[src/rtl/regfile_write_arbiter_pkg.sv]
// Shared types and constants for the register-file write-port arbiter.
// Holds the queued mult/div entry type and the register decode helper.
package regfile_write_arbiter_pkg;

  localparam int unsigned REG_ADDR_W = 5;
  localparam int unsigned DATA_W     = 32;
  localparam int unsigned NUM_REGS   = 1 << REG_ADDR_W;
  localparam logic [REG_ADDR_W-1:0] REG_ZERO = 5'd0;

  typedef struct packed {
    logic [REG_ADDR_W-1:0] addr;
    logic [DATA_W-1:0]     data;
  } rf_entry_t;

  function automatic logic [NUM_REGS-1:0] reg_onehot(input logic [REG_ADDR_W-1:0] r);
    reg_onehot = NUM_REGS'(1) << r;
  endfunction

endpackage

[src/rtl/regfile_write_arbiter_fifo.sv]
// Synchronous FIFO of mult/div results awaiting a free write-back slot.
// Exposes per-slot valid bits and contents so the top can build the pending mask.
module wb_md_fifo
  import regfile_write_arbiter_pkg::*;
#(
  parameter int unsigned DEPTH = 2
) (
  input  logic                  clk,
  input  logic                  rst_n,
  input  logic                  push_i,
  input  rf_entry_t             entry_i,
  input  logic                  pop_i,
  output logic                  full_o,
  output logic                  empty_o,
  output rf_entry_t             head_o,
  output logic [DEPTH-1:0]      valid_o,
  output rf_entry_t [DEPTH-1:0] entries_o
);

  localparam int unsigned PTR_W = (DEPTH > 1) ? $clog2(DEPTH) : 1;

  logic [PTR_W-1:0]      wr_ptr_q, wr_ptr_d;
  logic [PTR_W-1:0]      rd_ptr_q, rd_ptr_d;
  logic [DEPTH-1:0]      valid_q, valid_d;
  rf_entry_t [DEPTH-1:0] mem_q, mem_d;

  // A slot is writable only while invalid; pointers wrap naturally (DEPTH is a power of two)
  always_comb begin
    wr_ptr_d = wr_ptr_q;
    rd_ptr_d = rd_ptr_q;
    valid_d  = valid_q;
    mem_d    = mem_q;
    if (pop_i && valid_q[rd_ptr_q]) begin
      valid_d[rd_ptr_q] = 1'b0;
      rd_ptr_d          = rd_ptr_q + PTR_W'(1);
    end
    if (push_i && !valid_q[wr_ptr_q]) begin
      valid_d[wr_ptr_q] = 1'b1;
      mem_d[wr_ptr_q]   = entry_i;
      wr_ptr_d          = wr_ptr_q + PTR_W'(1);
    end
  end

  always_ff @(posedge clk or negedge rst_n) begin
    if (!rst_n) begin
      wr_ptr_q <= '0;
      rd_ptr_q <= '0;
      valid_q  <= '0;
      mem_q    <= '0;
    end else begin
      wr_ptr_q <= wr_ptr_d;
      rd_ptr_q <= rd_ptr_d;
      valid_q  <= valid_d;
      mem_q    <= mem_d;
    end
  end

  assign full_o    = &valid_q;
  assign empty_o   = ~|valid_q;
  assign head_o    = mem_q[rd_ptr_q];
  assign valid_o   = valid_q;
  assign entries_o = mem_q;

endmodule

[src/rtl/regfile_write_arbiter.sv]
// Shares the register-file write port: write-back always wins, buffered
// mult/div results drain into idle slots, with pending mask and starve stall.
module regfile_write_arbiter
  import regfile_write_arbiter_pkg::*;
#(
  parameter int unsigned DEPTH        = 2,
  parameter int unsigned STARVE_LIMIT = 4
) (
  input  logic                  Clk,
  input  logic                  Rst_n,
  input  logic                  WB_RegWriteIn,
  input  logic [REG_ADDR_W-1:0] WB_WriteRegIn,
  input  logic [DATA_W-1:0]     WB_WriteDataIn,
  input  logic                  MD_ValidIn,
  input  logic [REG_ADDR_W-1:0] MD_WriteRegIn,
  input  logic [DATA_W-1:0]     MD_DataIn,
  output logic                  MD_ReadyOut,
  output logic                  RF_WriteEnOut,
  output logic [REG_ADDR_W-1:0] RF_WriteAddrOut,
  output logic [DATA_W-1:0]     RF_WriteDataOut,
  output logic [NUM_REGS-1:0]   PendingMaskOut,
  output logic                  StallReqOut
);

  localparam int unsigned CNT_W = $clog2(STARVE_LIMIT + 1);

  logic                  fifo_full, fifo_empty;
  rf_entry_t             fifo_head;
  logic [DEPTH-1:0]      fifo_valid;
  rf_entry_t [DEPTH-1:0] fifo_entries;
  rf_entry_t             md_entry;
  logic                  wb_active_c, push_c, pop_c;
  logic [CNT_W-1:0]      starve_q, starve_d;

  assign wb_active_c = WB_RegWriteIn && (WB_WriteRegIn != REG_ZERO);
  assign MD_ReadyOut = Rst_n && !fifo_full;
  // Writes to r0 still handshake but never occupy a slot
  assign push_c      = MD_ValidIn && MD_ReadyOut && (MD_WriteRegIn != REG_ZERO);
  assign pop_c       = Rst_n && !wb_active_c && !fifo_empty;
  assign md_entry    = '{addr: MD_WriteRegIn, data: MD_DataIn};

  wb_md_fifo #(.DEPTH(DEPTH)) u_fifo (
    .clk       (Clk),
    .rst_n     (Rst_n),
    .push_i    (push_c),
    .entry_i   (md_entry),
    .pop_i     (pop_c),
    .full_o    (fifo_full),
    .empty_o   (fifo_empty),
    .head_o    (fifo_head),
    .valid_o   (fifo_valid),
    .entries_o (fifo_entries)
  );

  // Write-port grant; held idle while reset is asserted
  always_comb begin
    RF_WriteEnOut   = 1'b0;
    RF_WriteAddrOut = REG_ZERO;
    RF_WriteDataOut = '0;
    if (Rst_n) begin
      if (wb_active_c) begin
        RF_WriteEnOut   = 1'b1;
        RF_WriteAddrOut = WB_WriteRegIn;
        RF_WriteDataOut = WB_WriteDataIn;
      end else if (!fifo_empty) begin
        RF_WriteEnOut   = 1'b1;
        RF_WriteAddrOut = fifo_head.addr;
        RF_WriteDataOut = fifo_head.data;
      end
    end
  end

  // Cycles the head has waited without being drained, saturating
  always_comb begin
    starve_d = starve_q;
    if (fifo_empty || pop_c) begin
      starve_d = '0;
    end else if (starve_q != CNT_W'(STARVE_LIMIT)) begin
      starve_d = starve_q + CNT_W'(1);
    end
  end

  always_ff @(posedge Clk or negedge Rst_n) begin
    if (!Rst_n) begin
      starve_q <= '0;
    end else begin
      starve_q <= starve_d;
    end
  end

  assign StallReqOut = (starve_q == CNT_W'(STARVE_LIMIT));

  always_comb begin
    PendingMaskOut = '0;
    for (int unsigned i = 0; i < DEPTH; i++) begin
      if (fifo_valid[i]) begin
        PendingMaskOut = PendingMaskOut | reg_onehot(fifo_entries[i].addr);
      end
    end
  end

endmodule
[config.mk]
export PLATFORM = ihp-sg13g2
export DESIGN_NAME = regfile_write_arbiter
export DESIGN_NICKNAME = d
export VERILOG_FILES = /design/src/rtl/regfile_write_arbiter_pkg.sv /design/src/rtl/regfile_write_arbiter_fifo.sv /design/src/rtl/regfile_write_arbiter.sv
export SDC_FILE = /design/constraint.sdc
export NUM_CORES = 1
export LEC_CHECK = 0
export BUFFER_PORTS_ARGS = -buffer_cell sg13g2_buf_2
export CORE_MARGIN = 17
export CORE_UTILIZATION = 54
export DETAILED_ROUTE_END_ITERATION = 10
export PLACE_DENSITY_LB_ADDON = 0.2
export SETUP_SLACK_MARGIN = 0.2
export SYNTH_ARGS = -nofsm -noshare
export SYNTH_HDL_FRONTEND = slang
export SYNTH_SLANG_ARGS = --single-unit
[constraint.sdc]
create_clock -name Clk -period 1.5 [get_ports Clk]
set_input_delay 0.15 -clock Clk [delete_from_list [all_inputs] [get_ports Clk]]
set_output_delay 0.15 -clock Clk [all_outputs]
set_load 0.01 [all_outputs]
==> flow_summary.json, run 1 <==
{
  "final_common_cell": "buf_2",
  "min_period_ns": 1.39,
  "hold_viol": 0,
  "drv_fanout": 1,
  "cts_buffers": 17,
  "r2r_setup_slack_ns": 0.35,
  "setup_slack_ns": 0.110,
  "timing.fmax_mhz": 719,
  "worstHoldPathCells": 2,
  "cp.required_ns": 1.35,
  "cp_data_arrival_time_ns": 1.24,
  "synth_nets": 565,
  "seq_area_frac_synth": 0.461,
  "top_layer": "Metal4",
  "dr_total_vias": 4507,
  "fillerInstances": 583,
  "gp_congestion": 0.539,
  "cap_violations": 0,
  "wl_metal3_um": 8740,
  "synth-compound-area-share": 0.0789,
  "ff2ff_path_depth": 6,
  "antenna_found_initial": 0,
  "routedLengthmetal2_um": 11700,
  "setup_viol": 0,
  "die_height_um": 160,
  "muxShareOfSynthArea": 0.232,
  "grt_pass1_vias": 4552,
  "dp_hpwl_um": 15400,
  "layout_common_cells": "buf_2 (177), mux2_1 (110), dfrbpq_1 (75)",
  "min_period_over_period": 0.927,
  "synth_xor_area_frac": 0.00338,
  "max-clock-path-buffers": 2,
  "grt_pass1_wl_um": 30400,
  "syn_to_final_growth_pct": 39.1,
  "io_pins": 150,
  "core_um2": 15200,
  "yosys-top-cells-area": "dfrbpq_1 (46%), mux2_1 (23%), o21ai_1 (7.0%)",
  "cts_root_buf": "buf_4",
  "path_cells": "buf_1, and2_2, nand4_1, o21ai_1, buf_2",
  "drive_gt1_frac": 0.341,
  "status": "finished with violations",
  "grt_overflow": 0,
  "ys_types": 25,
  "fp-row-count": 32,
  "rsz0062_at_grt": "yes",
  "r2r-end": "u_fifo.entries_o[12]",
  "cts_sinks": 81,
  "dr_wl_metal4_um": 517,
  "synth_simple_gate_area_frac": 0.166,
  "first_pass_iters": 4,
  "vdd_drop_max_v": 0.0422,
  "postRouteAntennaNets": 0,
  "total_power_uw": 10200,
  "drc_errors": 0,
  "cts_tree": "built",
  "clk_pin_slew_worst_paths_ns": 0.03,
  "power.leakage_uw": 0.321,
  "clk_latency_ns": 0.34,
  "violations": "max-fanout violations",
  "slew_headroom": 0.908,
  "cp_max_fo": 5,
  "clock_skew_ns": 0.00540,
  "cp_slowest_cell": "dfrbpq_2",
  "crit_type": "reg -> out",
  "portBuffers": 149,
  "wl_um": 20900,
  "pre_cts_slack_ns": 0.0776,
  "synth_top_area_frac": 0.461,
  "start_kind": "flip-flop",
  "final_nets": 828,
  "hold_path.class": "in -> reg",
  "diodes": 0,
  "worstMarginPinSlew_ns": 0.232,
  "crit-reg2reg-launch": "u_fifo.valid_o[0]",
  "slew_violations": 0,
  "h-tree-depth": 4,
  "min_to": "u_fifo.entries_o[61]",
  "end_kind": "primary output",
  "p_per_area_nw_per_um2": 853,
  "regArea_um2": 3980,
  "critical-path-max-stage-delay_ns": 0.21,
  "vias_per_cell": 5.91,
  "timing.hold.ws_ns": 0.0176,
  "syn-cell-area_um2": 8600,
  "drt_iter0_drc": 243,
  "initial_core_util": 0.565,
  "grt_usage": 0.102,
  "post_synth.cell_area_avg_um2": 17.7,
  "grt_max_degree": 17,
  "routedWlPerCell_um": 27.4,
  "synth_top_area_cell": "dfrbpq_1",
  "taps": 0,
  "die_area_um2": 25700,
  "multiInputGateArea_um2": 4220,
  "totalNegativeSetupSlack_ns": 0,
  "die_x_um": 160,
  "synth-seq-cells": 81,
  "netlist_instances": 487,
  "holdCritStartpoint": "MD_DataIn[24]",
  "synth_comb_area_leader": "multiplexers",
  "synth_warnings": 1
}
cell usage after synthesis:
| master | n |
|---|---|
| a21o_1 | 4 |
| a21oi_1 | 2 |
| a22oi_1 | 1 |
| and2_1 | 4 |
| and4_1 | 1 |
| buf_1 | 22 |
| buf_2 | 16 |
| buf_4 | 3 |
| buf_8 | 5 |
| dfrbpq_1 | 81 |
| inv_1 | 7 |
| mux2_1 | 110 |
| nand2_1 | 67 |
| nand2b_1 | 9 |
| nand3_1 | 52 |
| nand4_1 | 2 |
| nor2_1 | 8 |
| nor2b_1 | 8 |
| nor3_1 | 7 |
| nor3_2 | 2 |
| nor4_1 | 1 |
| o21ai_1 | 66 |
| or2_1 | 5 |
| or4_1 | 2 |
| xnor2_1 | 2 |
worst max-delay path by stage:
| stage | start | slack [ns] | to | cells past startpoint |
|---|---|---|---|---|
| after detailed placement | WB_WriteRegIn[2] | 0.08 | u_fifo.rd_ptr_q | 9 |
| after floorplan | Rst_n | 0.48 | u_fifo.entries_o[60] | 7 |
| after CTS | u_fifo.entries_o[36] | 0.16 | PendingMaskOut[13] | 6 |
| after global routing | u_fifo.valid_o[1] | 0.04 | PendingMaskOut[15] | 5 |
| final | u_fifo.valid_o[1] | 0.11 | PendingMaskOut[15] | 5 |
| after global placement | MD_WriteRegIn[3] | 0.13 | u_fifo.entries_o[64] | 7 |
state kept, by name, indices dropped and copies added, names as in the netlist:
signal,count
u_fifo.entries_o,74
starve_q,3
u_fifo.valid_o,2
u_fifo.rd_ptr_q,1
u_fifo.wr_ptr_q,1
worst max-delay path: cells and delay by family, from the launching register on:
kind	cells	cell delay, ns
AOI/OAI and AO/OA	1	0.18
buffers and inverters	2	0.20
DFF	1	0.21
and+or+nand+nor	2	0.31
timing repair:
action / 4_1_cts / 5_1_grt
hold buffers: 4 / 19
setup buffers: 17 / 24
hold endpoints to repair: 5 / 30
pin swaps: 18 / 44
endpoints found under the setup margin: 69 / 94
resized for setup: 60 / 53
through the flow:
| step | util | cells | cell area [um^2] |
|---|---|---|---|
| 5_1_grt | 0.787 | 763 | 12000 |
| 3_5_place_dp | 0.665 | 667 | 10100 |
| 2_1_floorplan | - | 487 | 8600 |
| 3_3_place_gp | 0.664 | 666 | 10100 |
| 6_report | 0.787 | 763 | 12000 |
| 4_1_cts | 0.726 | 720 | 11000 |
per-layer routing:
| layer | vias up | GRT usage |
|---|---|---|
| Metal4 | 0 | 0.000528 |
| Metal5 | - | 0 |
| Metal1 | 2303 | - |
| Metal2 | 2101 | 0.264 |
| Metal3 | 103 | 0.158 |
cells by family (layout without fill, tap and decap cells):
family | after synthesis | count (layout)
AND/OR/NAND/NOR | 168 | 168
multiplexers | 110 | 110
flip-flops | 81 | 81
AO/OA/AOI/OAI | 73 | 73
buffers and inverters | 53 | 329
XOR/XNOR | 2 | 2
cell type report:
type	count	share of cell area
Sequential cell	81	0.333
Inverter	7	0.00349
Clock inverter	15	0.00682
Multi-Input combinational cell	353	0.353
Clock buffer	17	0.0328
Timing Repair Buffer	290	0.271
where the power goes:
group / total [uW] / internal (uW) / switching [uW]
registers: 4900 / 4390 / 518
clock network: 1430 / 834 / 593
logic: 3880 / 2330 / 1540
total: 10200 / 7550 / 2650
No activity file was read; power rests on OpenSTA's default activity.
==> run 2, diff against run 1 <==
- CORE_UTILIZATION: 54 -> 42
==> run 2 against run 1 <==
Compared with the run above: the run still ends with max-fanout violations unresolved; via count decreased by 5.6%; clock power increased by 64%; design area decreased by 1.8%; clock skew about the same; die area increased by 22%; critical path depth increased by 2; final cell count decreased by 5.5%; maximum frequency increased by 6.1%; sequential share of layout area increased by 0.61 points; register-to-register slack got worse by 0.06 ns; clock-buffer cell count unchanged; core utilization decreased by 20 points; largest cell class unchanged; highest routed layer is now Metal5.
==> flow_summary.json, run 2 (synthesis gave the netlist of run 1 again) <==
{
  "status": "finished with violations",
  "violations": "max-fanout violations",
  "h-tree-depth": 4,
  "fillerInstances": 1052,
  "cp_data_arrival_time_ns": 1.16,
  "grt_max_degree": 17,
  "pre_cts_slack_ns": 0.0616,
  "holdCritStartpoint": "MD_DataIn[4]",
  "taps": 0,
  "end_kind": "primary output",
  "initial_core_util": 0.431,
  "fp-row-count": 37,
  "cp.required_ns": 1.35,
  "min_period_over_period": 0.873,
  "cts_buffers": 17,
  "routedWlPerCell_um": 27.7,
  "clk_pin_slew_worst_paths_ns": 0.03,
  "start_kind": "flip-flop",
  "cts_root_buf": "buf_8",
  "final_common_cell": "buf_2",
  "drv_fanout": 1,
  "syn_to_final_growth_pct": 36.7,
  "portBuffers": 149,
  "path_cells": "buf_8, nor2b_2, buf_1, nand2_2, nand2b_1, o21ai_1, buf_2",
  "totalNegativeSetupSlack_ns": 0,
  "drt_iter0_drc": 261,
  "crit-reg2reg-launch": "u_fifo.valid_o[1]",
  "total_power_uw": 10700,
  "layout_common_cells": "buf_2 (165), mux2_1 (110), dfrbpq_1 (74)",
  "power.leakage_uw": 0.611,
  "wl_um": 20000,
  "largest_reg_flops": 74,
  "setup_viol": 0,
  "grt_overflow": 0,
  "min_period_ns": 1.31,
  "io_pins": 150,
  "dp_hpwl_um": 15500,
  "fin_util": 0.590,
  "grt_usage": 0.0826,
  "dr_total_vias": 4256,
  "critical-path-max-stage-delay_ns": 0.21,
  "rsz0062_at_grt": "yes",
  "grt_pass1_wl_um": 29800,
  "hold_viol": 0,
  "slew_headroom": 0.874,
  "final_nets": 786,
  "drive_gt1_frac": 0.338,
  "startpoint": "u_fifo.valid_o[1]",
  "cp_max_fo": 4,
  "diodes": 0,
  "cp_slowest_cell": "dfrbpq_2",
  "crit_type": "reg -> out",
  "timing.hold.ws_ns": 0.0600,
  "cts_tree": "built",
  "vias_per_cell": 5.90,
  "vdd_drop_max_v": 0.0105,
  "gp_congestion": 0.546,
  "p_per_area_nw_per_um2": 907,
  "core_um2": 19900,
  "clock_skew_ns": 0.00504,
  "timing.fmax_mhz": 763,
  "slew_violations": 0,
  "antenna_found_initial": 0,
  "hold_path.class": "in -> reg",
  "cap_violations": 0,
  "max-clock-path-buffers": 2,
  "grt_pass1_vias": 4484,
  "first_pass_iters": 4,
  "die_area_um2": 31400,
  "cts_sinks": 81,
  "clk_latency_ns": 0.29,
  "setup_slack_ns": 0.190,
  "cts_hold_buffers": 0,
  "drc_errors": 0,
  "die_x_um": 177,
  "postRouteAntennaNets": 0,
  "worstMarginPinSlew_ns": 0.317,
  "die_height_um": 177
}
run 2: cell types whose count changed in the layout (fill, tap and decap cells not counted), moves of 2 or more:
cell	delta
dlygate4sd3_1	-23
buf_8	-18
buf_16	+16
buf_2	-12
buf_1	-9
nand2_1	+7
nand2_2	-7
buf_4	+4
inv_1	+2
inv_2	-2
run 2: layout make-up:
cell class	instances	area (um^2)	area share
Sequential cell	81	3980	0.339
Multi-Input combinational cell	353	4210	0.358
Clock buffer	17	749	0.0637
Inverter	7	38.1	0.00324
Timing Repair Buffer	248	2700	0.230
Clock inverter	15	81.6	0.00695
run 2: routing by layer:
layer   vias up  global-route usage  wire length, um
Metal4        2                   0              446
Metal5        -                   0                3
Metal1     2223                   -                -
Metal2     1953               0.199            10600
Metal3       78               0.138             8910
run 2: worst paths after layout:
check / end / slack, ns / cells past startpoint
setup / recovery: PendingMaskOut[16] / 0.19 / 7
hold / removal: u_fifo.entries_o[41] / 0.06 / 2
setup reg to reg: u_fifo.entries_o[39] / 0.29 / 5
hold reg to reg: u_fifo.entries_o[25] / 0.32 / 1
max in group asynchronous: u_fifo.entries_o[31] / 0.58 / 5
min in group asynchronous: u_fifo.valid_o[1] / 0.27 / 2
run 2: report_power, final:
part	total, uW	internal (uW)	switching, uW
clock network	2350	1620	730
registers	4850	4390	461
logic	3460	2030	1430
run 2: timing repair:
action / 4_1_cts / 5_1_grt
hold endpoints to repair: 0 / 0
setup buffers: 11 / 14
endpoints found under the setup margin: 69 / 63
pin swaps: 8 / 37
gates resized for setup: 49 / 49
run 2: per-stage QoR:
step	std cells	cell area, um^2
4_1_cts	707	11300
5_1_grt	721	11800
3_5_place_dp	664	10100
2_1_floorplan	487	8600
3_3_place_gp	664	10100
6_report	721	11800
run 2: worst max-delay path, delay by kind of cell, from the launching register on:
kind	cells	cell delay [ns]
simple gates	3	0.33
flops	1	0.21
compound gates	1	0.05
buf+inv	3	0.30
==> run 3, diff against run 2 <==
- clock period: 1.5 -> 1.1 ns (I/O delays scaled with it)
==> run 3 against run 2 <==
Compared with the run above: the run ends with max-fanout violations, negative setup slack unresolved; first-iteration DRC count grew 1.5%; final cell count up 7.9%; critical path depth fell by 2; global-route usage is 0.75 points higher; worst hold slack worse by 0.044 ns; critical path type unchanged; highest routed layer is now Metal4.
==> flow_summary.json, run 3 (synthesis gave the netlist of run 1 again) <==
{
  "status": "finished with violations",
  "violations": "max-fanout violations, negative setup slack",
  "r2r_setup_slack_ns": 0.01,
  "max-clock-path-buffers": 2,
  "first_pass_iters": 4,
  "power.leakage_uw": 0.568,
  "antenna_found_initial": 0,
  "p_per_area_nw_per_um2": 1190,
  "largest_reg_flops": 74,
  "fin_util": 0.647,
  "wl_um": 21400,
  "clock_skew_ns": 0.00370,
  "cts_buffers": 17,
  "die_height_um": 177,
  "initial_core_util": 0.431,
  "crit-reg2reg-launch": "u_fifo.valid_o[0]",
  "cp_data_arrival_time_ns": 1.15,
  "drc_errors": 0,
  "cap_violations": 0,
  "setup_slack_ns": -0.160,
  "end_kind": "primary output",
  "h-tree-depth": 4,
  "drt_iter0_drc": 265,
  "slew_headroom": 0.900,
  "vdd_drop_max_v": 0.0144,
  "ff2ff_path_depth": 7,
  "slew_violations": 0,
  "clk_pin_slew_worst_paths_ns": 0.03,
  "min_period_ns": 1.26,
  "grt_max_degree": 17,
  "die_x_um": 177,
  "path_cells": "nor2b_2, nand3_1, buf_4, o21ai_1, buf_2",
  "grt_overflow": 0,
  "core_um2": 19900,
  "dr_wl_metal4_um": 696,
  "taps": 0,
  "setup_viol": 70,
  "die_area_um2": 31400,
  "cts_sinks": 81,
  "grt_usage": 0.0901,
  "routedWlPerCell_um": 27.5,
  "final_common_cell": "buf_2",
  "hold_path.class": "in -> reg",
  "postRouteAntennaNets": 0,
  "layout_common_cells": "buf_2 (186), mux2_1 (110), dfrbpq_1 (68)",
  "timing.fmax_mhz": 793,
  "startpoint": "u_fifo.valid_o[1]",
  "cts_tree": "built",
  "drv_fanout": 1,
  "portBuffers": 149,
  "fp-row-count": 37,
  "cp.required_ns": 0.99,
  "crit_end": "PendingMaskOut[17]",
  "dp.cells": 698,
  "dp_hpwl_um": 16500,
  "crit_type": "reg -> out",
  "grt_pass1_wl_um": 32400,
  "dr_total_vias": 4555,
  "cp_slowest_cell": "dfrbpq_2",
  "r2r-end": "u_fifo.entries_o[21]",
  "hold_viol": 0,
  "grt_pass1_vias": 4889,
  "clk_latency_ns": 0.29,
  "diodes": 0,
  "final_cell_count_no_fill": 778,
  "drive_gt1_frac": 0.407,
  "wl_metal3_um": 9390,
  "rsz0062_at_grt": "yes",
  "routedLengthmetal2_um": 11300,
  "io_pins": 150,
  "vias_per_cell": 5.85,
  "start_kind": "flip-flop",
  "cp_max_fo": 5,
  "min_period_over_period": 1.15,
  "top_layer": "Metal4",
  "final_nets": 843,
  "worstMarginPinSlew_ns": 0.251,
  "cts_root_buf": "buf_8",
  "gp_congestion": 0.546,
  "syn_to_final_growth_pct": 50.1,
  "critical-path-max-stage-delay_ns": 0.21
}
[run 3: cell types whose count changed in the layout (fill, tap and decap cells not counted), moves of 4 or more]
cell and change:
buf_1 +7, buf_16 +5, buf_2 +21, buf_4 -6, buf_8 +21, dfrbpq_1 -6
dfrbpq_2 +6, dlygate4sd3_1 +9, nand2_1 -13, nand2_2 +13, nor3_1 -4, nor3_2 +4
[run 3: critical path: cells and delay by family, from the launching register on]
kind | cells | cell delay [ns]
AOI/OAI and AO/OA | 1 | 0.10
DFF | 1 | 0.21
and+or+nand+nor | 2 | 0.32
buffers and inverters | 2 | 0.22
[run 3: per-stage QoR]
stage / cell area, um^2 / setup TNS (ns) / hold WS [ns] / setup slack [ns] / power (uW)
after CTS: 12500 / -6.56 / 0.00437 / -0.147 / 15000
after global placement: 10800 / -3.72 / 0.294 / -0.102 / 10900
after floorplan: 8720 / 0 / 0.207 / 0.123 / 9400
final: 12900 / -6.42 / 0.0164 / -0.160 / 15400
after detailed placement: 10800 / -7.52 / 0.298 / -0.293 / 11000
after global routing: 12900 / -14.01 / 0.000252 / -0.256 / 16100
[run 3: cell type report]
class | count | area (um^2)
clock buffers | 17 | 749
clock inverters | 15 | 81.6
fillers | 963 | 7030
inverters | 7 | 39.9
multi-input cells | 353 | 4320
flip-flops and latches | 81 | 3990
repair buffers | 305 | 3720
[run 3: metal layers]
metal | track usage | up-vias
Metal1 | - | 2339
Metal2 | 0.225 | 2094
Metal3 | 0.144 | 122
Metal4 | 0 | 0
Metal5 | 0 | -
[run 3: worst min-delay path by stage]
stage                              from                   end  slack [ns]  cells after the start
after CTS                  MD_DataIn[1]   u_fifo.entries_o[1]       0.004                      2
final                     MD_DataIn[19]  u_fifo.entries_o[56]        0.02                      2
after global placement      starve_q[0]           starve_q[0]        0.29                      1
after detailed placement    starve_q[0]           starve_q[0]        0.30                      1
after floorplan                   Rst_n           starve_q[0]        0.21                      0
after global routing      MD_DataIn[19]  u_fifo.entries_o[56]      0.0003                      2
[run 3: power by group]
part	internal (uW)	switching, uW
registers	6010	666
logic	3350	2180
clock network	2210	981
total	11600	3820
[run 3: repair_timing]
item	CTS	global route
pin swaps	60	21
cloned	0	0
endpoints found under the setup margin	149	151
setup buffers	27	12
endpoints found under the hold margin	8	3
gates resized for setup	87	40
hold buffers	6	3
